The PDK used here is ASAP7 with modified .lib files: the timing, capacitance and power values were changed, while the .lef, .gds and wire RC files are unchanged. All results below are for the modified .lib, and differ from what the original PDK gives.

==> src/rtl/gpu_pkg.sv <==
// Shared core-level types: the lifecycle state seen by scheduler, fetcher, LSU and PC units.
package gpu_pkg;

    typedef enum logic [2:0] {
        IDLE    = 3'd0,
        FETCH   = 3'd1,
        DECODE  = 3'd2,
        REQUEST = 3'd3,
        WAIT    = 3'd4,
        EXECUTE = 3'd5,
        UPDATE  = 3'd6,
        DONE    = 3'd7
    } core_state_t;

endpackage

==> src/rtl/pc_select.sv <==
// Picks the next_pc of the lowest-indexed active thread and flags any active
// thread that disagrees with it.
module pc_select #(
    parameter int THREADS    = 4,
    parameter int ADDR_WIDTH = 8
) (
    input  logic [THREADS-1:0]            i_mask,
    input  logic [THREADS*ADDR_WIDTH-1:0] i_next_pc,
    output logic [ADDR_WIDTH-1:0]         o_sel_pc,
    output logic                          o_mismatch
);

    logic [ADDR_WIDTH-1:0] w_sel;
    logic                  w_found;
    logic                  w_mis;

    always_comb begin
        w_sel   = '0;
        w_found = 1'b0;
        for (int i = 0; i < THREADS; i++) begin
            if (i_mask[i] && !w_found) begin
                w_sel   = i_next_pc[i*ADDR_WIDTH +: ADDR_WIDTH];
                w_found = 1'b1;
            end
        end
        w_mis = 1'b0;
        for (int i = 0; i < THREADS; i++) begin
            if (i_mask[i] && (i_next_pc[i*ADDR_WIDTH +: ADDR_WIDTH] != w_sel))
                w_mis = 1'b1;
        end
    end

    assign o_sel_pc   = w_sel;
    assign o_mismatch = w_mis;

endmodule

==> src/rtl/core_scheduler.sv <==
// Per-core lifecycle sequencer: steps core_state, owns current_pc, counts retired
// instructions and reports block completion.
module core_scheduler
    import gpu_pkg::*;
#(
    parameter int                    THREADS     = 4,
    parameter int                    ADDR_WIDTH  = 8,
    parameter logic [ADDR_WIDTH-1:0] START_PC    = '0,
    parameter int                    COUNT_WIDTH = 16
) (
    input  logic                          clk,
    input  logic                          rst_n,
    input  logic                          start,
    input  logic [THREADS-1:0]            thread_enable,
    input  logic                          fetch_valid,
    input  logic                          decoded_ret,
    input  logic [THREADS-1:0]            lsu_busy,
    input  logic [THREADS*ADDR_WIDTH-1:0] next_pc,
    output core_state_t                   core_state,
    output logic [ADDR_WIDTH-1:0]         current_pc,
    output logic                          fetch_req,
    output logic                          done,
    output logic                          diverged,
    output logic [COUNT_WIDTH-1:0]        inst_count
);

    core_state_t            r_state, w_next;
    logic [THREADS-1:0]     r_mask;
    logic [ADDR_WIDTH-1:0]  r_pc;
    logic [COUNT_WIDTH-1:0] r_count;
    logic                   r_div;
    logic [ADDR_WIDTH-1:0]  w_sel_pc;
    logic                   w_mismatch;

    pc_select #(
        .THREADS    (THREADS),
        .ADDR_WIDTH (ADDR_WIDTH)
    ) u_pc_select (
        .i_mask     (r_mask),
        .i_next_pc  (next_pc),
        .o_sel_pc   (w_sel_pc),
        .o_mismatch (w_mismatch)
    );

    always_comb begin
        w_next = r_state;
        case (r_state)
            IDLE:    if (start) w_next = (|thread_enable) ? FETCH : DONE;
            FETCH:   if (fetch_valid) w_next = DECODE;
            DECODE:  w_next = REQUEST;
            REQUEST: w_next = WAIT;
            // Only threads of the launched block can hold the core in WAIT
            WAIT:    if ((lsu_busy & r_mask) == '0) w_next = EXECUTE;
            EXECUTE: w_next = UPDATE;
            UPDATE:  w_next = decoded_ret ? DONE : FETCH;
            DONE:    if (!start) w_next = IDLE;
            default: w_next = IDLE;
        endcase
    end

    always_ff @(posedge clk or negedge rst_n) begin
        if (!rst_n) r_state <= IDLE;
        else        r_state <= w_next;
    end

    always_ff @(posedge clk or negedge rst_n) begin
        if (!rst_n) begin
            r_mask  <= '0;
            r_pc    <= '0;
            r_count <= '0;
            r_div   <= 1'b0;
        end else if (r_state == IDLE && start) begin
            r_count <= '0;
            r_div   <= 1'b0;
            if (|thread_enable) begin
                r_mask <= thread_enable;
                r_pc   <= START_PC;
            end
        end else if (r_state == UPDATE) begin
            // RET retires too, but the PC stays on the RET instruction
            if (!decoded_ret)      r_pc    <= w_sel_pc;
            if (w_mismatch)        r_div   <= 1'b1;
            if (r_count != '1)     r_count <= r_count + 1'b1;
        end
    end

    assign core_state = r_state;
    assign current_pc = r_pc;
    assign fetch_req  = (r_state == FETCH);
    assign done       = (r_state == DONE);
    assign diverged   = r_div;
    assign inst_count = r_count;

endmodule

==> config.mk <==
export PLATFORM = asap7
export DESIGN_NAME = core_scheduler
export DESIGN_NICKNAME = d
export VERILOG_FILES = /design/src/rtl/gpu_pkg.sv /design/src/rtl/pc_select.sv /design/src/rtl/core_scheduler.sv
export SDC_FILE = /design/constraint.sdc
export NUM_CORES = 1
export LEC_CHECK = 0
export BUFFER_PORTS_ARGS = -buffer_cell BUFx2_ASAP7_75t_R
export CAP_MARGIN = 30
export CORE_MARGIN = 1.5
export CORE_UTILIZATION = 51
export CORNER = TC
export CTS_CLUSTER_SIZE = 20
export DETAILED_ROUTE_END_ITERATION = 8
export HOLD_SLACK_MARGIN = 2.0
export PLACE_DENSITY_LB_ADDON = 0.2
export SLEW_MARGIN = 20
export SYNTH_ARGS = -nofsm -noshare
export SYNTH_HDL_FRONTEND = slang
export SYNTH_SLANG_ARGS = --single-unit
export TC_NLDM_LIB_FILES = /design/modified/asap7sc7p5t_AO_RVT_TT_nldm_211120.lib /design/modified/asap7sc7p5t_INVBUF_RVT_TT_nldm_220122.lib /design/modified/asap7sc7p5t_OA_RVT_TT_nldm_211120.lib /design/modified/asap7sc7p5t_SIMPLE_RVT_TT_nldm_211120.lib /design/modified/asap7sc7p5t_SEQ_RVT_TT_nldm_220123.lib
==> constraint.sdc <==
# times in ps, capacitances in fF
create_clock -name clk -period 650 [get_ports clk]
set_clock_uncertainty 10 [all_clocks]
set_input_delay 130 -clock clk [delete_from_list [all_inputs] [get_ports clk]]
set_output_delay 130 -clock clk [all_outputs]
set_load 0.5 [all_outputs]
==> asap7_excerpts/config.mk <==
# Some lines of asap7/config.mk
# A value set with ?= is a default, which the design's own settings replace.
export DONT_USE_CELLS          = *x1p*_ASAP7* *xp*_ASAP7*
export DONT_USE_CELLS          += SDF* ICG*
export PLACE_DENSITY ?= 0.60
export MIN_ROUTING_LAYER       ?= M2
export MIN_CLK_ROUTING_LAYER   ?= M4
export MAX_ROUTING_LAYER       ?= M7
==> asap7_excerpts/tech.lef <==
# Some lines of asap7/lef/asap7_tech_1x_201209.lef
LAYER M2
  TYPE ROUTING ;
  DIRECTION HORIZONTAL ;
  WIDTH 0.018 ;
  PITCH 0.045 0.036 ;
END M2
LAYER M3
  TYPE ROUTING ;
  DIRECTION VERTICAL ;
  PITCH 0.036 ;
  WIDTH 0.018 ;
END M3
LAYER M4
  TYPE ROUTING ;
  DIRECTION HORIZONTAL ;
  PITCH 0.048 ;
  WIDTH 0.024 ;
END M4
LAYER M5
  TYPE ROUTING ;
  DIRECTION VERTICAL ;
  PITCH 0.048 ;
  WIDTH 0.024 ;
END M5
LAYER M6
  TYPE ROUTING ;
  DIRECTION HORIZONTAL ;
  PITCH 0.064 ;
  WIDTH 0.032 ;
END M6
LAYER M7
  TYPE ROUTING ;
  DIRECTION VERTICAL ;
  PITCH 0.064 ;
  WIDTH 0.032 ;
  TYPE ROUTING ;
  DIRECTION VERTICAL ;
END M7
# Some lines of asap7/lef/asap7sc7p5t_28_R_1x_220121a.lef
SITE asap7sc7p5t
  CLASS CORE ;
  SIZE 0.054 BY 0.270 ;
END asap7sc7p5t
==> asap7_excerpts/setRC.tcl <==
# Some lines of asap7/setRC.tcl
# kohm/um and fF/um, for estimates until the routed wires are extracted.
set_layer_rc -layer M2 -resistance 4.62311E-02 -capacitance 1.84542E-01
set_layer_rc -layer M3 -resistance 3.63251E-02 -capacitance 1.53955E-01
set_layer_rc -layer M4 -resistance 2.03083E-02 -capacitance 1.89434E-01
set_layer_rc -layer M5 -resistance 1.93005E-02 -capacitance 1.71593E-01
set_layer_rc -layer M6 -resistance 1.18619E-02 -capacitance 1.76146E-01
set_layer_rc -layer M7 -resistance 1.25311E-02 -capacitance 1.47030E-01
set_wire_rc -signal -resistance 3.23151E-02 -capacitance 1.73323E-01
set_wire_rc -clock -resistance 5.13971E-02 -capacitance 1.44549E-01
==> asap7_excerpts/modified/cells.lib <==
/* Modified .lib (not the original ASAP7 values) */
/* Excerpt of the modified library that the flow read. Cells: for some kinds of gate, the type with
   the most instances after synthesis of the first run. Some cells of the worst setup path after
   layout of the first run are included. Delay tables are given for some arcs of that path, cut to
   the rows and columns near its slews and loads. Of an arc's conditions, only those that set its
   delay on the path are kept. Further tables are examples, with their first few index points only.
   All files have the units and conditions of the first. Everything else is left out. */
/* /design/modified/asap7sc7p5t_AO_RVT_TT_nldm_211120.lib (modified) */
library (asap7sc7p5t_AO_RVT_TT_nldm_211120) {
  delay_model : table_lookup;
  capacitive_load_unit (1,ff);
  leakage_power_unit : "1pW";
  time_unit : "1ps";
  voltage_unit : "1V";
  nom_voltage : 0.7;
  lu_table_template (delay_template_7x7_x1) {
    variable_1 : input_net_transition;
    variable_2 : total_output_net_capacitance;
  }
  cell (AO22x1_ASAP7_75t_R) {
    area : 0.13122;
    leakage_power () {
      value : 251.156;
    }
    pin (Y) {
      direction : output;
      function : "(A1 * A2) + (B1 * B2)";
    }
    pin (A1) {
      direction : input;
      capacitance : 0.309827;
      rise_capacitance : 0.309827;
      fall_capacitance : 0.309371;
    }
    pin (A2) {
      direction : input;
      capacitance : 0.339118;
      rise_capacitance : 0.335535;
      fall_capacitance : 0.339118;
    }
    pin (B1) {
      direction : input;
      capacitance : 0.329454;
      rise_capacitance : 0.329454;
      fall_capacitance : 0.325019;
    }
    pin (B2) {
      direction : input;
      capacitance : 0.351457;
      rise_capacitance : 0.351457;
      fall_capacitance : 0.351288;
    }
  }
  cell (AOI21x1_ASAP7_75t_R) {
    area : 0.11664;
    pin (Y) {
      direction : output;
      function : "(!A1 * !B) + (!A2 * !B)";
      timing () {
        related_pin : "A2";
        timing_sense : negative_unate;
        timing_type : combinational;
        cell_fall (delay_template_7x7_x1) {
          index_1 ("10, 20");
          index_2 ("0.36, 0.72");
          values ( \
            "9.40849, 10.7392", \
            "11.5232, 13.0482" \
          );
        }
      }
    }
    pin (A1) {
      direction : input;
      capacitance : 0.923392;
      rise_capacitance : 0.912029;
      fall_capacitance : 0.923392;
    }
    pin (A2) {
      direction : input;
      capacitance : 0.79953;
      rise_capacitance : 0.79953;
      fall_capacitance : 0.798846;
    }
    pin (B) {
      direction : input;
      capacitance : 0.941527;
      rise_capacitance : 0.941527;
      fall_capacitance : 0.939892;
    }
  }
}
/* /design/modified/asap7sc7p5t_INVBUF_RVT_TT_nldm_220122.lib (modified) */
library (asap7sc7p5t_INVBUF_RVT_TT_nldm_211120) {
  lu_table_template (delay_template_7x7_x1) {
    variable_1 : input_net_transition;
    variable_2 : total_output_net_capacitance;
  }
  power_lut_template (power_template_7x7_x1) {
    variable_1 : input_transition_time;
    variable_2 : total_output_net_capacitance;
  }
  cell (BUFx2_ASAP7_75t_R) {
    area : 0.0729;
    leakage_power () {
      value : 330.151;
    }
    pin (Y) {
      direction : output;
      function : "A";
      timing () {
        related_pin : "A";
        timing_sense : positive_unate;
        timing_type : combinational;
        cell_rise (delay_template_7x7_x1) {
          index_1 ("5, 10");
          index_2 ("1.44, 2.88");
          values ( \
            "15.9394, 19.0601", \
            "17.6125, 20.6677" \
          );
        }
      }
    }
    pin (A) {
      direction : input;
      capacitance : 0.566336;
      rise_capacitance : 0.566336;
      fall_capacitance : 0.566284;
    }
  }
  cell (INVx1_ASAP7_75t_R) {
    area : 0.04374;
    leakage_power () {
      value : 88.5047;
    }
    pin (Y) {
      direction : output;
      function : "!A";
      timing () {
        related_pin : "A";
        timing_sense : negative_unate;
        timing_type : combinational;
        cell_rise (delay_template_7x7_x1) {
          index_1 ("5, 10, 20");
          index_2 ("0.72, 1.44");
          values ( \
            "5.87108, 8.36506", \
            "7.39446, 9.87351", \
            "9.85422, 12.9783" \
          );
        }
      }
      internal_power () {
        related_pin : "A";
        rise_power (power_template_7x7_x1) {
          index_1 ("5, 10, 20");
          index_2 ("0.72, 1.44");
          values ( \
            "0.137381, 0.140975", \
            "0.131348, 0.134739", \
            "0.129232, 0.131376" \
          );
        }
      }
    }
    pin (A) {
      direction : input;
      capacitance : 0.452547;
      rise_capacitance : 0.452547;
      fall_capacitance : 0.452342;
    }
  }
}
/* /design/modified/asap7sc7p5t_OA_RVT_TT_nldm_211120.lib (modified) */
library (asap7sc7p5t_OA_RVT_TT_nldm_211120) {
  lu_table_template (delay_template_7x7_x1) {
    variable_1 : input_net_transition;
    variable_2 : total_output_net_capacitance;
  }
  cell (OA21x2_ASAP7_75t_R) {
    area : 0.10206;
    leakage_power () {
      value : 273.846;
    }
    pin (Y) {
      direction : output;
      function : "(A1 * B) + (A2 * B)";
    }
    pin (A1) {
      direction : input;
      capacitance : 0.488122;
      rise_capacitance : 0.481488;
      fall_capacitance : 0.488122;
    }
    pin (A2) {
      direction : input;
      capacitance : 0.514704;
      rise_capacitance : 0.513853;
      fall_capacitance : 0.514704;
    }
    pin (B) {
      direction : input;
      capacitance : 0.503936;
      rise_capacitance : 0.503936;
      fall_capacitance : 0.497298;
    }
  }
  cell (OA222x2_ASAP7_75t_R) {
    area : 0.17496;
    pin (Y) {
      direction : output;
      function : "(A1 * B1 * C1) + (A1 * B1 * C2) + (A1 * B2 * C1) + (A1 * B2 * C2) + (A2 * B1 * C1) + (A2 * B1 * C2) + (A2 * B2 * C1) + (A2 * B2 * C2)";
      timing () {
        related_pin : "B1";
        timing_sense : positive_unate;
        timing_type : combinational;
        when : "(!A1 * A2 * !B2 * !C1 * C2)";
        cell_rise (delay_template_7x7_x1) {
          index_1 ("10, 20");
          index_2 ("1.44, 2.88");
          values ( \
            "34.5155, 38.9252", \
            "36.8332, 41.2648" \
          );
        }
      }
    }
    pin (A1) {
      direction : input;
      capacitance : 0.518382;
      rise_capacitance : 0.518279;
      fall_capacitance : 0.518382;
    }
    pin (A2) {
      direction : input;
      capacitance : 0.479978;
      rise_capacitance : 0.473989;
      fall_capacitance : 0.479978;
    }
    pin (B1) {
      direction : input;
      capacitance : 0.479245;
      rise_capacitance : 0.479245;
      fall_capacitance : 0.473571;
    }
    pin (B2) {
      direction : input;
      capacitance : 0.439043;
      rise_capacitance : 0.438227;
      fall_capacitance : 0.439043;
    }
    pin (C1) {
      direction : input;
      capacitance : 0.482664;
      rise_capacitance : 0.482664;
      fall_capacitance : 0.476281;
    }
    pin (C2) {
      direction : input;
      capacitance : 0.453365;
      rise_capacitance : 0.453365;
      fall_capacitance : 0.453036;
    }
  }
}
/* /design/modified/asap7sc7p5t_SIMPLE_RVT_TT_nldm_211120.lib (modified) */
library (asap7sc7p5t_SIMPLE_RVT_TT_nldm_211120) {
  lu_table_template (delay_template_7x7_x1) {
    variable_1 : input_net_transition;
    variable_2 : total_output_net_capacitance;
  }
  power_lut_template (power_template_7x7_x1) {
    variable_1 : input_transition_time;
    variable_2 : total_output_net_capacitance;
  }
  cell (AND3x1_ASAP7_75t_R) {
    area : 0.08748;
    leakage_power () {
      value : 162.224;
    }
    pin (Y) {
      direction : output;
      function : "(A * B * C)";
    }
    pin (A) {
      direction : input;
      capacitance : 0.524882;
      rise_capacitance : 0.524301;
      fall_capacitance : 0.524882;
    }
    pin (B) {
      direction : input;
      capacitance : 0.492183;
      rise_capacitance : 0.492183;
      fall_capacitance : 0.48158;
    }
    pin (C) {
      direction : input;
      capacitance : 0.491538;
      rise_capacitance : 0.491538;
      fall_capacitance : 0.479957;
    }
  }
  cell (AND4x1_ASAP7_75t_R) {
    area : 0.10206;
    pin (Y) {
      direction : output;
      function : "(A * B * C * D)";
      timing () {
        related_pin : "A";
        timing_sense : positive_unate;
        timing_type : combinational;
        cell_rise (delay_template_7x7_x1) {
          index_1 ("5, 10, 20, 40");
          index_2 ("0.72, 1.44");
          values ( \
            "29.0578, 33.6092", \
            "30.3032, 34.8935", \
            "33.1865, 37.733", \
            "38.8801, 43.4957" \
          );
        }
      }
    }
    pin (A) {
      direction : input;
      capacitance : 0.529212;
      rise_capacitance : 0.528182;
      fall_capacitance : 0.529212;
    }
    pin (B) {
      direction : input;
      capacitance : 0.491744;
      rise_capacitance : 0.491744;
      fall_capacitance : 0.48164;
    }
    pin (C) {
      direction : input;
      capacitance : 0.488881;
      rise_capacitance : 0.488881;
      fall_capacitance : 0.47712;
    }
    pin (D) {
      direction : input;
      capacitance : 0.505323;
      rise_capacitance : 0.505323;
      fall_capacitance : 0.493774;
    }
  }
  cell (NAND2x1_ASAP7_75t_R) {
    area : 0.08748;
    leakage_power () {
      value : 125.905;
    }
    pin (Y) {
      direction : output;
      function : "(!A) + (!B)";
      timing () {
        related_pin : "A";
        timing_sense : negative_unate;
        timing_type : combinational;
        cell_rise (delay_template_7x7_x1) {
          index_1 ("5, 10");
          index_2 ("0.72, 1.44, 2.88");
          values ( \
            "9.85825, 12.6742, 18.1667", \
            "11.4879, 14.3963, 19.8704" \
          );
        }
      }
    }
    pin (A) {
      direction : input;
      capacitance : 0.821852;
      rise_capacitance : 0.821852;
      fall_capacitance : 0.791796;
    }
    pin (B) {
      direction : input;
      capacitance : 0.821975;
      rise_capacitance : 0.82074;
      fall_capacitance : 0.821975;
    }
  }
  cell (NOR2x1_ASAP7_75t_R) {
    area : 0.08748;
    leakage_power () {
      value : 144.431;
    }
    pin (Y) {
      direction : output;
      function : "(!A * !B)";
      timing () {
        related_pin : "A";
        timing_sense : negative_unate;
        timing_type : combinational;
        cell_rise (delay_template_7x7_x1) {
          index_1 ("5, 10, 20");
          index_2 ("0.72, 1.44");
          values ( \
            "9.4011, 12.243", \
            "10.9242, 13.7885", \
            "13.3423, 16.5296" \
          );
        }
      }
    }
    pin (A) {
      direction : input;
      capacitance : 1.00136;
      rise_capacitance : 0.963743;
      fall_capacitance : 1.00136;
    }
    pin (B) {
      direction : input;
      capacitance : 1.01718;
      rise_capacitance : 1.01718;
      fall_capacitance : 1.01471;
    }
  }
  cell (OR3x1_ASAP7_75t_R) {
    area : 0.08748;
    leakage_power () {
      value : 289.444;
    }
    pin (Y) {
      direction : output;
      function : "(A) + (B) + (C)";
      timing () {
        related_pin : "A";
        timing_sense : positive_unate;
        timing_type : combinational;
        cell_rise (delay_template_7x7_x1) {
          index_1 ("5, 10");
          index_2 ("0.72, 1.44, 2.88");
          values ( \
            "19.0257, 23.4019, 31.7184", \
            "21.422, 25.7899, 34.1195" \
          );
        }
      }
    }
    pin (A) {
      direction : input;
      capacitance : 0.538273;
      rise_capacitance : 0.538273;
      fall_capacitance : 0.536365;
    }
    pin (B) {
      direction : input;
      capacitance : 0.503286;
      rise_capacitance : 0.492986;
      fall_capacitance : 0.503286;
    }
    pin (C) {
      direction : input;
      capacitance : 0.503547;
      rise_capacitance : 0.492285;
      fall_capacitance : 0.503547;
    }
  }
  cell (TIEHIx1_ASAP7_75t_R) {
    area : 0.04374;
    leakage_power () {
      value : 1.47308;
    }
    pin (H) {
      direction : output;
      function : "1";
    }
  }
  cell (XNOR2x2_ASAP7_75t_R) {
    area : 0.16038;
    leakage_power () {
      value : 371.363;
    }
    pin (Y) {
      direction : output;
      function : "(A * B) + (!A * !B)";
      internal_power () {
        related_pin : "B";
        when : "!A";
        rise_power (power_template_7x7_x1) {
          index_1 ("5, 10, 20");
          index_2 ("1.44, 2.88");
          values ( \
            "0.440722, 0.447776", \
            "0.437159, 0.44392", \
            "0.431912, 0.438673" \
          );
        }
      }
    }
    pin (A) {
      direction : input;
      capacitance : 0.710038;
      rise_capacitance : 0.706927;
      fall_capacitance : 0.710038;
    }
    pin (B) {
      direction : input;
      capacitance : 0.686454;
      rise_capacitance : 0.686454;
      fall_capacitance : 0.610112;
    }
  }
  cell (XOR2x2_ASAP7_75t_R) {
    area : 0.16038;
    pin (Y) {
      direction : output;
      function : "(A * !B) + (!A * B)";
      timing () {
        related_pin : "B";
        timing_sense : negative_unate;
        timing_type : combinational;
        when : "A";
        cell_rise (delay_template_7x7_x1) {
          index_1 ("80, 160");
          index_2 ("1.44, 2.88");
          values ( \
            "44.7214, 47.9791", \
            "54.9937, 58.274" \
          );
        }
      }
    }
    pin (A) {
      direction : input;
      capacitance : 0.672211;
      rise_capacitance : 0.612577;
      fall_capacitance : 0.672211;
    }
    pin (B) {
      direction : input;
      capacitance : 0.709583;
      rise_capacitance : 0.709583;
      fall_capacitance : 0.703966;
    }
  }
}
/* /design/modified/asap7sc7p5t_SEQ_RVT_TT_nldm_220123.lib (modified) */
library (asap7sc7p5t_SEQ_RVT_TT_nldm_220123) {
  lu_table_template (delay_template_7x7) {
    variable_1 : input_net_transition;
    variable_2 : total_output_net_capacitance;
  }
  power_lut_template (passive_power_template_7x1) {
    variable_1 : input_transition_time;
  }
  cell (DFFASRHQNx1_ASAP7_75t_R) {
    area : 0.37908;
    leakage_power () {
      value : 487.658;
    }
    pin (QN) {
      direction : output;
      function : "IQN";
      timing () {
        related_pin : "CLK";
        timing_sense : non_unate;
        timing_type : rising_edge;
        cell_rise (delay_template_7x7) {
          index_1 ("20, 40");
          index_2 ("1.44, 2.88, 5.76");
          values ( \
            "52.3331, 59.5798, 71.5674", \
            "57.0618, 64.3178, 76.3088" \
          );
        }
      }
    }
    pin (CLK) {
      direction : input;
      capacitance : 0.430496;
      rise_capacitance : 0.430496;
      fall_capacitance : 0.428819;
      internal_power () {
        when : "(!D * !RESETN * !SETN * !QN)";
        rise_power (passive_power_template_7x1) {
          index_1 ("5, 10, 20");
          values ( \
            "0.323087, 0.319571, 0.313666" \
          );
        }
      }
    }
    pin (D) {
      direction : input;
      capacitance : 0.522361;
      rise_capacitance : 0.522361;
      fall_capacitance : 0.519642;
    }
    pin (RESETN) {
      direction : input;
      capacitance : 0.688005;
      rise_capacitance : 0.688005;
      fall_capacitance : 0.685711;
    }
    pin (SETN) {
      direction : input;
      capacitance : 1.00389;
      rise_capacitance : 1.00183;
      fall_capacitance : 1.00389;
    }
    ff (IQN,IQNN) {
      clear : "!SETN";
      clocked_on : "CLK";
      next_state : "!D";
      preset : "!RESETN";
    }
  }
}
# results with the modified .lib
# Word level (Yosys, flattened, before mapping)
# Index checks and enable logic that the tools add are counted.
# op_classes
addsub,1
n_eq_ne,18
mux,28
bitwise_logic,1
reduce_logical,22
# op_table
op,count
8-bit two-way mux,8
16-bit two-way mux,3
8-bit != test,4
3-bit case mux with 8 select lines,1
3-bit two-way mux,6
16-bit by 1-bit adder with 16-bit output (second input constant),1
16-bit != test (second input constant),1
3-bit == test (second input constant),4
1-bit two-way mux,10
2-bit != test (second input constant),5
1-bit logical AND,8
3-bit by 2-bit == test with 1-bit output (second input constant),2
2-bit AND reduction,3
2-bit nonzero test,3
4-bit AND,1
4-bit zero test,1
4-bit AND reduction,1
4-bit OR reduction,1
3-bit by 1-bit == test with 1-bit output (second input constant),1
1-bit zero test,3
3-bit zero test,1
3-bit AND reduction,1
2-bit by 1-bit != test with 1-bit output (second input constant),1
# word_totals
ff_bits,32
output_inout_bits,30
elab_cells,75

# Depth between registers and ports, before layout
# Gate-level depths: netlist of the first run.
# depth
ltp_word,19
ltp_mapped,10
depth_no_buf,8

# By module
# A second synthesis of the first run with hierarchy kept.
# hier_totals
hier_cells,294
area_unflattened_um2,37.485
# modules_own_cells
module,n_inst,cells_per_inst,area_each_um2,seq_area_each_um2
core_scheduler,1,189,25.923,12.131
pc_select,1,105,11.562,0.000

# Worst setup path before layout of the first run
# Ideal clock, no wire load.
# synth_timing
kind,register to register
start,"reg r_count[2], in the netlist inst_count[2]"
end,"reg r_count[10], in the netlist inst_count[10]"
setup_time_ps,6.4
arrival_ps,390.7
setup_slack_ps,242.9
path_stages_with_launch,11
path_buffers,2
period_less_slack_ps,407.1
path_cell_list,DFFASRHQNx1 -> OR4x1 -> OR5x1 -> NOR2x1 -> OR2x2 -> BUFx6f -> OR3x2 -> OR3x1 -> NAND2x1 -> OA211x2 -> BUFx3
# synth_via
elab_chain_cells,4
# synth_lines
element,line_no,rtl
from (decl),core_scheduler.sv:30,logic [COUNT_WIDTH-1:0] r_count;
from (signal assigned),core_scheduler.sv:83,if (r_count != '1) r_count <= r_count + 1'b1;
16-bit by 1-bit adder with 16-bit output,core_scheduler.sv:83,
16-bit two-way mux,core_scheduler.sv:83,
16-bit two-way mux,core_scheduler.sv:79,end else if (r_state == UPDATE) begin
16-bit two-way mux,core_scheduler.sv:72,end else if (r_state == IDLE && start) begin
# Several ways; a longest one is shown, not always the timed one. The select of a mux whose other input is x is not followed.
# A chain may end at the register's enable or synchronous reset.

# Worst setup path in the final report of the first run
# layout_timing
start,reg r_mask[0]
end,"reg r_div, in the netlist diverged"
# layout_via
elab_chain_cells,18
# layout_lines
element,line_no,rtl
from (decl),core_scheduler.sv:28,logic [THREADS-1:0] r_mask;
from (signal assigned),core_scheduler.sv:76,r_mask <= thread_enable;
1-bit two-way mux,pc_select.sv:21,if (i_mask[i] && !w_found) begin
1-bit zero test,pc_select.sv:21,
1-bit logical AND,pc_select.sv:21,
1-bit two-way mux,pc_select.sv:21,
1-bit zero test,pc_select.sv:21,
1-bit logical AND,pc_select.sv:21,
1-bit two-way mux,pc_select.sv:21,
1-bit zero test,pc_select.sv:21,
1-bit logical AND,pc_select.sv:21,
8-bit two-way mux,pc_select.sv:21,
8-bit != test,pc_select.sv:28,if (i_mask[i] && (i_next_pc[i*ADDR_WIDTH +: ADDR_WIDTH] != w_sel))
1-bit logical AND,pc_select.sv:28,
1-bit two-way mux (3 in series),pc_select.sv:28,
1-bit two-way mux (*),pc_select.sv:28,
2-bit nonzero test (no line) (*),n/a,
2-bit AND reduction (no line) (*),n/a,
to (signal assigned),core_scheduler.sv:71,r_div <= 1'b0;
to (signal assigned),core_scheduler.sv:74,r_div <= 1'b0;
to (signal assigned),core_scheduler.sv:82,if (w_mismatch) r_div <= 1'b1;
to (decl),core_scheduler.sv:31,logic r_div;
# Every way passes the cells marked *; elsewhere a longest branch is shown, timed or not.

# The excerpt's cells in the synthesized netlist of the first run
# synth_cell_usage
cell,count,area_um2
INVx1,40,1.750
DFFASRHQNx1,32,12.131
AND3x1,15,1.312
XNOR2x2,13,2.085
NAND2x1,13,1.137
AO22x1,12,1.575
OR3x1,12,1.050
BUFx2,8,0.583
OA21x2,7,0.714
NOR2x1,7,0.612
AND4x1,6,0.612
XOR2x2,5,0.802
AOI21x1,5,0.583
OA222x2,2,0.350
TIEHIx1,1,0.044
other types (20),76,8.661
total,254,34.001

# Slew, load and delay along the final worst setup path of the first run
# Extracted parasitics: loads include the wires, and delays are computed at the effective capacitance, not at the whole load.
# layout_path_start
kind,register to register
launch_clk_at_ps,47.1
# layout_path_arcs
cell,arc,edges,input_wire_delay_ps,in_slew_ps,output_load_fF,arc_delay_ps
DFFASRHQNx1,CLK->QN,rise->rise,0.0,29.0,5.37,71.8
AND2x2,A->Y,rise->rise,0.3,52.8,5.22,41.3
AND3x1,C->Y,rise->rise,0.3,32.3,9.25,69.7
AOI221x1,A2->Y,rise->fall,0.8,98.4,3.79,64.4
XOR2x2,B->Y,fall->rise,0.2,84.0,0.70,43.5
AND5x1,D->Y,rise->rise,0.1,9.1,0.85,45.0
AND4x1,A->Y,rise->rise,0.1,19.1,0.63,32.3
OA222x2,B1->Y,rise->rise,0.1,14.9,0.93,34.1
AOI21x1,A2->Y,rise->fall,0.1,13.3,0.62,11.1
# layout_path_end
arrival_ps,462.4
t_required_ps,684.3
setup_slack_ps,222.0

# results with the modified .lib
==> results.md, run 1 <==
* Status: finished, final reports clean
* P per Cell Area at approximately 7700 mW/mm^2
* Cell Rows at 29
* TNS Setup at 0 ps
* Final worst slack at around 220 ps
* TritonCTS clock tree: built
* FMAX at 2340 MHz
* 1st-iter DRT viols at 27
* Share of layout cells above drive strength 1 at 38.4%
* First-pass DRT Iterations at 3
* Hold WC Path Type: register to register
* Worst setup EP type: register
* DR vias at 2822
* Post-CTS Setup Bufs at 0
* Setup CP Type: register to register
* Worst-Skew Late Latency at 49 ps
* Routed Antenna Nets at 0
* Yosys cell types at 35
* Syn Inst Count at 254
* Root Driver: BUFx2
* Critical Path AT at 462 ps
* Ys Warns at 1
* Hold buffer count at cts at 0
* H-Tree Depth at 2
* Vias in the first global route at 2513
* Ranking of synthesized cells by area: DFFASRHQNx1, XNOR2x2, INVx1
* Final Cycle Share at 65.9%
* Die area at roughly 120 um^2
* Final setup vio count at 0
* Critical Path RT at 684 ps
* Core area at 63.4 um^2
* Placed cell areas at 41.6 um^2
* DIE HEIGHT at 11.2 um
* Fraction of the yosys area taken by sequential cells at 35.7%
* Clock Path Buffers at 2
* Max_slew headroom at 60.4%
* Internal power at roughly 0.20 mW
* Finished Cell Area at ~42 um^2
* Number of gates resized after CTS at 0
* Number of remaining DRC errors at 0
* Global-route wire length before repair at around 1200 um
* Mapped Area at 34.0 um^2
* Tot GR Track Use at 7.50%
* Synth Register Bits at 32
* Critical Path Source Type: register
* Die W at between 10 and 15 um
* Comb pwr share at 57.7%
* Diode count at 0
* Synth top area share at 35.7%
* Largest net degree at the start of global routing at 33
* MaxCap Viol Count at 0
* Synthesis-to-layout area growth at 24.3%
* Post-DP HPWL at 622 um
* Crit-path max FO at 12
* Clock power share at approximately a tenth
* Avg Cell Area, Syn at between 0.1 and 0.15 um^2
* Vias/cell at 6.80
* Number of CTS-inserted buffers at 5
* # IOs at 75
* Fin crit period at about 430 ps
* RSZ-0062 raised after global routing: false
* Sequential power share at 31.8%
* Leading area contributor after synthesis: DFFASRHQNx1
* P_leak at approximately 58 nW
* Slew @ Worst Pin at 127 ps
* Initial Util at 53.6%
* DR WL/cell at 1.83 um
* GPL Wtd Cong at 0.576
* P_sw at 0.124 mW
* Port Buf Inserts at between 70 and 80
* Slew Limit Fails at 0
* Net Sw Frac at 38.4%
* Worst-path clk slew at around 29 ps
* WHS at 37.6 ps
* Final hold viol count at 0
* Routed Wire Length at 761 um
* Worst slack at placement at 230 ps
* Power Total at roughly 0.32 mW
* Maximum vdd ir drop at 0.00227 V
* Layout net count at around 400
* Grt total ovfl at 0
* Clock sinks at 32
-- worst paths after layout --
check / start / to / slack [ps] / cells past startpoint
min in group asynchronous: rst_n / inst_count[6] / 90 / 1
worst max register to register: r_mask[0] / diverged / 222 / 8
worst max-delay path: r_mask[0] / diverged / 222 / 8
worst min register to register: current_pc[0] / current_pc[0] / 38 / 1
worst min-delay path: current_pc[0] / current_pc[0] / 38 / 1
max in group asynchronous: rst_n / current_pc[3] / 509 / 1
-- stage by stage --
step	utilization [%]	std cells
after detailed placement	65.6	407
final	66.6	415
after global placement	65.6	407
after global routing	66.6	415
after floorplan	-	285
after CTS	66.6	415
-- cell type report --
type / count / area [um^2]
Clock buffer: 5 / 0.365
Timing Repair Buffer: 74 / 5.39
Sequential cell: 32 / 12.1
Clock inverter: 3 / 0.262
Tie cell: 32 / 1.40
Fill cell: 359 / 21.2
Tap cell: 58 / 1.69
Multi-Input combinational cell: 171 / 19.3
Inverter: 40 / 1.75
-- Yosys cell counts, drive strengths merged --
library cell	count
OA222	2
XNOR2	13
AND5	2
OR4	4
AOI221	2
AOI22	3
AND3	15
AND4	6
OA211	5
NAND3	2
AO221	3
INV	40
NOR2	7
AND2	10
AO32	4
NAND2	13
OR5	2
AO21	12
NOR3	1
AO222	2
OAI22	5
OA22	1
OR2	9
OA21	7
AO22	12
TIEHI	1
OAI21	6
AOI21	5
BUF	10
XOR2	5
OR3	13
DFFASRHQN	32
-- power by group through the flow --
stage / clock (mW) / sequential [mW] / combinational, mW
6_report: 0.0339 / 0.103 / 0.187
5_1_grt: 0.0361 / 0.105 / 0.197
2_1_floorplan: 0 / 0.100 / 0.152
4_1_cts: 0.0341 / 0.103 / 0.187
3_3_place_gp: 0 / 0.105 / 0.185
3_5_place_dp: 0 / 0.105 / 0.186
-- state kept, by name, summed over array words and instances, names as in the netlist --
register	cells
current_pc	8
inst_count	16
diverged	1
core_state	3
r_mask	4
-- critical path, stage by stage (launching register included) --
cell	delay [ps]
DFFASRHQNx1	72
AND2x2	41
AND3x1	70
AOI221x1	64
XOR2x2	44
AND5x1	45
AND4x1	32
OA222x2	34
AOI21x1	11
-- layout by cell type (no fill, tap or decap), types with 7 or more instances in the layout --
cell type and instances:
TIEHIx1 32, OR3x1 12, AO22x1 12, AND3x1 15, INVx1 40, AND2x2 10
NOR2x1 7, XNOR2x2 13, NAND2x1 13, BUFx2 79, OA21x2 7, AO21x1 12
DFFASRHQNx1 32, OR2x2 9
-- per-layer routing --
layer  track usage, %  vias up  wire length (um)
M3               13.7      229               339
M1                  -     1070                 -
M6                  0        0                 0
M7                  0        -                 0
M5               2.97        0                41
M2               16.9     1477               278
M4               3.16       46               101
-- logic make-up after synthesis --
logic type	synth area share [%]
AOI/OAI and AO/OA	25.1
other	0.129
buffers and inverters	7.55
xor gates and xnor gates	8.49
and+or+nand+nor	23.1
DFF	35.7
(Power assumes the default switching activity.)
==> run 2: changes to the inputs <==
--- a/config.mk
+++ b/config.mk
@@ -8,7 +8,7 @@
 export BUFFER_PORTS_ARGS = -buffer_cell BUFx2_ASAP7_75t_R
 export CAP_MARGIN = 30
 export CORE_MARGIN = 1.5
-export CORE_UTILIZATION = 51
+export CORE_UTILIZATION = 48
 export CORNER = TC
 export CTS_CLUSTER_SIZE = 20
 export DETAILED_ROUTE_END_ITERATION = 8
==> constraint.sdc (replaced) <==
# times in ps, capacitances in fF
create_clock -name clk -period 340 [get_ports clk]
set_clock_uncertainty 10 [all_clocks]
set_input_delay 68 -clock clk [delete_from_list [all_inputs] [get_ports clk]]
set_output_delay 68 -clock clk [all_outputs]
set_load 0.5 [all_outputs]
# results with the modified .lib
==> run 2 against run 1 <==
Effect of this change: the flow now finishes with violations (negative setup slack); routed wire length grew 11%; sequential power grew 76%; first-iteration DRC count grew 110%; global-route usage grew 0.34 points; non-clock buffer count grew 60; final cell count grew 15%; maximum frequency grew 15%; core utilization grew 4.5 points; count of clock-buffer cells in the layout is the same; sequential cell count is the same; highest routed layer unchanged; largest cell class unchanged; critical path type unchanged; critical path depth is the same; die area grew 4.5%.
==> results.md, run 2 (synthesis results as in run 1) <==
* Critical Path Source Type: register
* First-pass DRT Iterations at 4
* Critical Path RT at approximately 370 ps
* Crit-path max FO at 3
* Tot GR Track Use at 7.84%
* Grt total ovfl at 0
* Worst-Skew Late Latency at 47 ps
* Share of layout cells above drive strength 1 at about half
* Most frequent cells in the layout: BUFx2, BUFx3, INVx1, DFFASRHQNx1, TIEHIx1
* Die area at 130 um^2
* Slew Limit Fails at 0
* MaxCap Viol Count at 0
* Diode count at 0
* FMAX at 2680 MHz
* Power Total at 0.764 mW
* Routed Wire Length at 845 um
* Final setup vio count at 15
* Status: finished with violations
* Reg-to-Reg End: inst_count[10]
* GPL Wtd Cong at roughly 0.57
* Clock Path Buffers at 2
* Initial Util at between 50% and 60%
* Final hold viol count at 0
* Routed length on M2 at 316 um
* Global-route wire length before repair at 1390 um
* DIE HEIGHT at approximately 11 um
* Largest register FFs at 16
* Number of CTS-inserted buffers at 5
* DR WL/cell at 1.77 um
* Vias in the first global route at 2899
* Hold WC Path Type: primary input to async pin
* Layout net count at 462
* Port Buf Inserts at 74
* Synthesis-to-layout area growth at 41.8%
* R2R setup slack at -33 ps
* Worst setup EP type: register
* WL M4 at 96 um
* Clock sinks at 32
* RSZ-0062 raised after global routing: true
* # IOs at 75
* 1st-iter DRT viols at between 50 and 60
* Root Driver: BUFx2
* Max_slew headroom at 62.4%
* Number of remaining DRC errors at 0
* Worst-path clk slew at 27 ps
* Die W at 11.4 um
* Failing checks: negative setup slack
* Critical R2R Launch: inst_count[3]
* Setup CP Type: register to register
* FF-to-FF path depth at 8
* Largest net degree at the start of global routing at 33
* Maximum vdd ir drop at 0.00425 V
* Critical Path AT at 406 ps
* Cell Rows at 30
* Slew @ Worst Pin at approximately 120 ps
* Fillers at between 300 and 400
* Leading cell type in the layout, fill and taps excluded: BUFx2
* Routed Antenna Nets at 0
* WHS at around 30 ps
* Core area at 67.8 um^2
* DR vias at 3147
* Final worst slack at -33.3 ps
* M3 WL at 391 um
* P per Cell Area at 15800 mW/mm^2
* H-Tree Depth at 2
* Fin crit period at 373 ps
* Post-DP HPWL at 670 um
* TritonCTS clock tree: built
* P_leak at 82.1 nW
* Final Cycle Share at 110%
* Vias/cell at ~6.6
-- run 2: changes by cell type in the layout (fill, tap and decap cells not counted), sizes merged --
cell / before / now
BUF: 79 / 139
-- run 2: how the worst max path moves through the flow --
| stage | from | endpoint | slack, ps | cells past startpoint |
|---|---|---|---|---|
| detailed placement | inst_count[3] | inst_count[2] | -33 | 8 |
| finish | inst_count[3] | inst_count[10] | -33 | 8 |
| global route | inst_count[7] | inst_count[10] | -40 | 8 |
| CTS | inst_count[3] | inst_count[10] | -32 | 8 |
| floorplan | inst_count[2] | inst_count[10] | -65 | 10 |
| global placement | inst_count[3] | inst_count[10] | -25 | 8 |
-- run 2: metrics by stage --
stage | area (um^2) | TNS [ps] | cells | worst slack, ps | util (%)
4_1_cts | 47.7 | -258 | 473 | -32.3 | 70.4
5_1_grt | 48.2 | -388 | 477 | -40.2 | 71.1
6_report | 48.2 | -286 | 477 | -33.3 | 71.1
3_3_place_gp | 45.9 | -201 | 456 | -25.3 | 67.7
3_5_place_dp | 45.9 | -277 | 456 | -33.0 | 67.7
2_1_floorplan | 35.4 | -346 | 285 | -65.5 | -
-- run 2: area by class of cell --
cell class	instances	area [um^2]	share of cell area, %
Clock inverter	2	0.117	0.242
Sequential cell	32	12.1	25.2
Timing Repair inverter	1	0.0583	0.121
Inverter	40	1.85	3.84
Clock buffer	5	0.365	0.756
Multi-Input combinational cell	171	19.7	40.8
Tie cell	32	1.40	2.90
Tap cell	60	1.75	3.63
Timing Repair Buffer	134	10.9	22.6
-- run 2: report_power, final --
group,switching (mW),internal (mW)
Sequential,0.0193,0.162
Clock,0.0347,0.0223
Combinational,0.211,0.315
Total,0.265,0.499
-- run 2: repair_timing --
action | 4_1_cts | 5_1_grt
setup buffers | 10 | 4
gates cloned | 1 | 0
hold buffers | 0 | 0
pin swaps | 23 | 13
setup endpoints to repair | 14 | 17
endpoints found under the hold margin | 0 | 0
gates resized for setup | 9 | 4
-- run 2: per-layer routing --
layer	up-vias	global-route usage, %	share of wire [%]
M2	1683	17.6	37
M1	1191	-	-
M4	45	2.84	11
M7	-	0	0
M3	228	15.2	46
M6	0	0	0
M5	0	2.68	4.9
-- run 2: worst max-delay path, stage by stage (launching register included) --
cell,delay [ps]
DFFASRHQNx1,55
OR4x1,67
OR5x1,77
NOR2x1,18
OR2x2,34
OR3x2,32
OR3x1,32
NAND2x1,9
OA211x2,35
==> run 3: changes to the inputs <==
==> constraint.sdc (replaced) <==
# times in ps, capacitances in fF
create_clock -name clk -period 340 [get_ports clk]
set_clock_uncertainty 10 [all_clocks]
set_input_delay 68 -clock clk [delete_from_list [all_inputs] [get_ports clk]]
set_output_delay 68 -clock clk [all_outputs]
set_load 5 [all_outputs]
# results with the modified .lib
==> run 3 against run 2 <==
Effect of this change: the flow still finishes with violations (negative setup slack); core utilization down 0.15 points; count of clock-buffer cells in the layout unchanged; final cell count decreased by 0.63%; clock power is essentially flat; first-iteration DRC count increased by 19%; setup slack lost 1.4 ps; sequential cell count stayed put; non-clock buffer count is 3 lower; sequential share of layout area rose by 0.053 points; largest cell class unchanged; hold slack got worse by 0.25 ps; routed wire length stayed put; power up 6.5%.
==> results.md, run 3 (synthesis results as in run 1) <==
* Clock Path Buffers at 2
* Routed Wire Length at 845 um
* P_leak at 80.7 nW
* R2R setup slack at -35 ps
* Critical Path AT at approximately 400 ps
* Final hold viol count at 0
* Vias in the first global route at 2833
* Port Buf Inserts at 74
* Leading cell type in the layout, fill and taps excluded: BUFx2
* Critical R2R Launch: inst_count[0]
* Final worst slack at -34.7 ps
* Critical Path Source Type: register
* Number of remaining DRC errors at 0
* FF-to-FF path depth at 8
* Maximum vdd ir drop at 0.00412 V
* Power Total at 0.814 mW
* WHS at roughly 31 ps
* CP startpoint: inst_count[0]
* TritonCTS clock tree: built
* Number of CTS-inserted buffers at 5
* Vias/cell at 6.51
* DR vias at 3086
* Critical Path RT at ~360 ps
* Status: finished with violations
* RSZ-0062 raised after global routing: true
* Layout net count at 459
* Post-DP HPWL at 690 um
* DR WL/cell at 1.78 um
* Share of layout cells above drive strength 1 at 48.6%
* Grt total ovfl at 0
* Max_slew headroom at 62.1%
* DIE HEIGHT at 11.4 um
* Worst-Skew Late Latency at ~48 ps
* H-Tree Depth at 2
* Clock sinks at 32
* Global-route wire length before repair at around 1300 um
* Die W at 11.4 um
* Crit-path max FO at 5
* Most frequent cells in the layout: BUFx2, BUFx3, INVx1, DFFASRHQNx1, TIEHIx1
* Fillers at 398
* P per Cell Area at 16900 mW/mm^2
* Slew Limit Fails at 0
* Fin crit period at 375 ps
* Hold WC Path Type: primary input to async pin
* FMAX at 2670 MHz
* Failing checks: negative setup slack
* Largest register FFs at 16
* First-pass DRT Iterations at 4
* Cell Rows at 30
* GPL Wtd Cong at 0.592
* Root Driver: BUFx2
* Core area at 67.8 um^2
* Largest net degree at the start of global routing at 33
* Diode count at 0
* Initial Util at between 50 and 60%
* Setup CP Type: register to register
* Final Cycle Share at 110%
* Reg-to-Reg End: inst_count[2]
* Synthesis-to-layout area growth at 41.5%
* Worst setup EP type: register
* # IOs at between 70 and 80
* Worst-path clk slew at 26 ps
* Slew @ Worst Pin at 121 ps
* Final setup vio count at 15
* Routed Antenna Nets at 0
* Die area at 130 um^2
* Tot GR Track Use at 7.81%
* MaxCap Viol Count at 0
* 1st-iter DRT viols at slightly below 70
==> run 3: power breakdown <==
part / switching (mW) / internal, mW / total (mW)
clock: 0.0349 / 0.0222 / 0.0572
sequential: 0.0221 / 0.162 / 0.184
combinational: 0.259 / 0.314 / 0.573
==> run 3: worst max path at each step <==
stage / endpoint / cells after the start / slack (ps)
5_1_grt: inst_count[2] / 8 / -47
3_3_place_gp: inst_count[2] / 8 / -23
6_report: inst_count[2] / 8 / -35
2_1_floorplan: inst_count[10] / 10 / -65
4_1_cts: inst_count[2] / 8 / -31
3_5_place_dp: inst_count[2] / 8 / -30
==> run 3: what timing repair did <==
item                                    CTS  global route
hold endpoints to repair                  0             0
hold buffers                              0             0
gates resized for setup                   8             7
gates cloned                              0             1
pin swaps                                17            22
endpoints found under the setup margin   16            17
setup buffers                             6             3
==> run 3: metal layers <==
layer | track usage, % | vias to the layer above | routed length (um)
M7 | 0 | - | 0
M6 | 0 | 0 | 0
M5 | 3.14 | 0 | 46
M4 | 2.93 | 51 | 99
M3 | 14.5 | 229 | 388
M2 | 17.7 | 1621 | 312
M1 | - | 1185 | -
==> run 3: layout make-up <==
cell class	instances	area, um^2	area share (%)
Sequential cell	32	12.1	25.2
Timing Repair inverter	1	0.0583	0.121
Timing Repair Buffer	131	10.6	21.9
Tie cell	32	1.40	2.91
Tap cell	60	1.75	3.64
Clock inverter	2	0.117	0.242
Multi-Input combinational cell	171	19.9	41.3
Inverter	40	1.87	3.88
Clock buffer	5	0.365	0.758
==> run 3: critical path, stage by stage, from the launching register on <==
cell	delay, ps
DFFASRHQNx1	55
OR4x1	67
OR5x1	81
NOR2x1	19
OR2x2	33
BUFx3	21
OR3x1	32
XNOR2x2	35
NOR2x1	9
==> run 3: stage by stage <==
step	worst slack (ps)	util, %	instances	setup TNS [ps]	cell area, um^2
2_1_floorplan	-65.5	-	285	-351	35.5
3_3_place_gp	-22.9	67.9	458	-176	46.1
3_5_place_dp	-29.7	67.9	458	-265	46.1
4_1_cts	-30.5	70.0	470	-246	47.4
5_1_grt	-47.2	71.0	474	-480	48.1
6_report	-34.7	71.0	474	-330	48.1
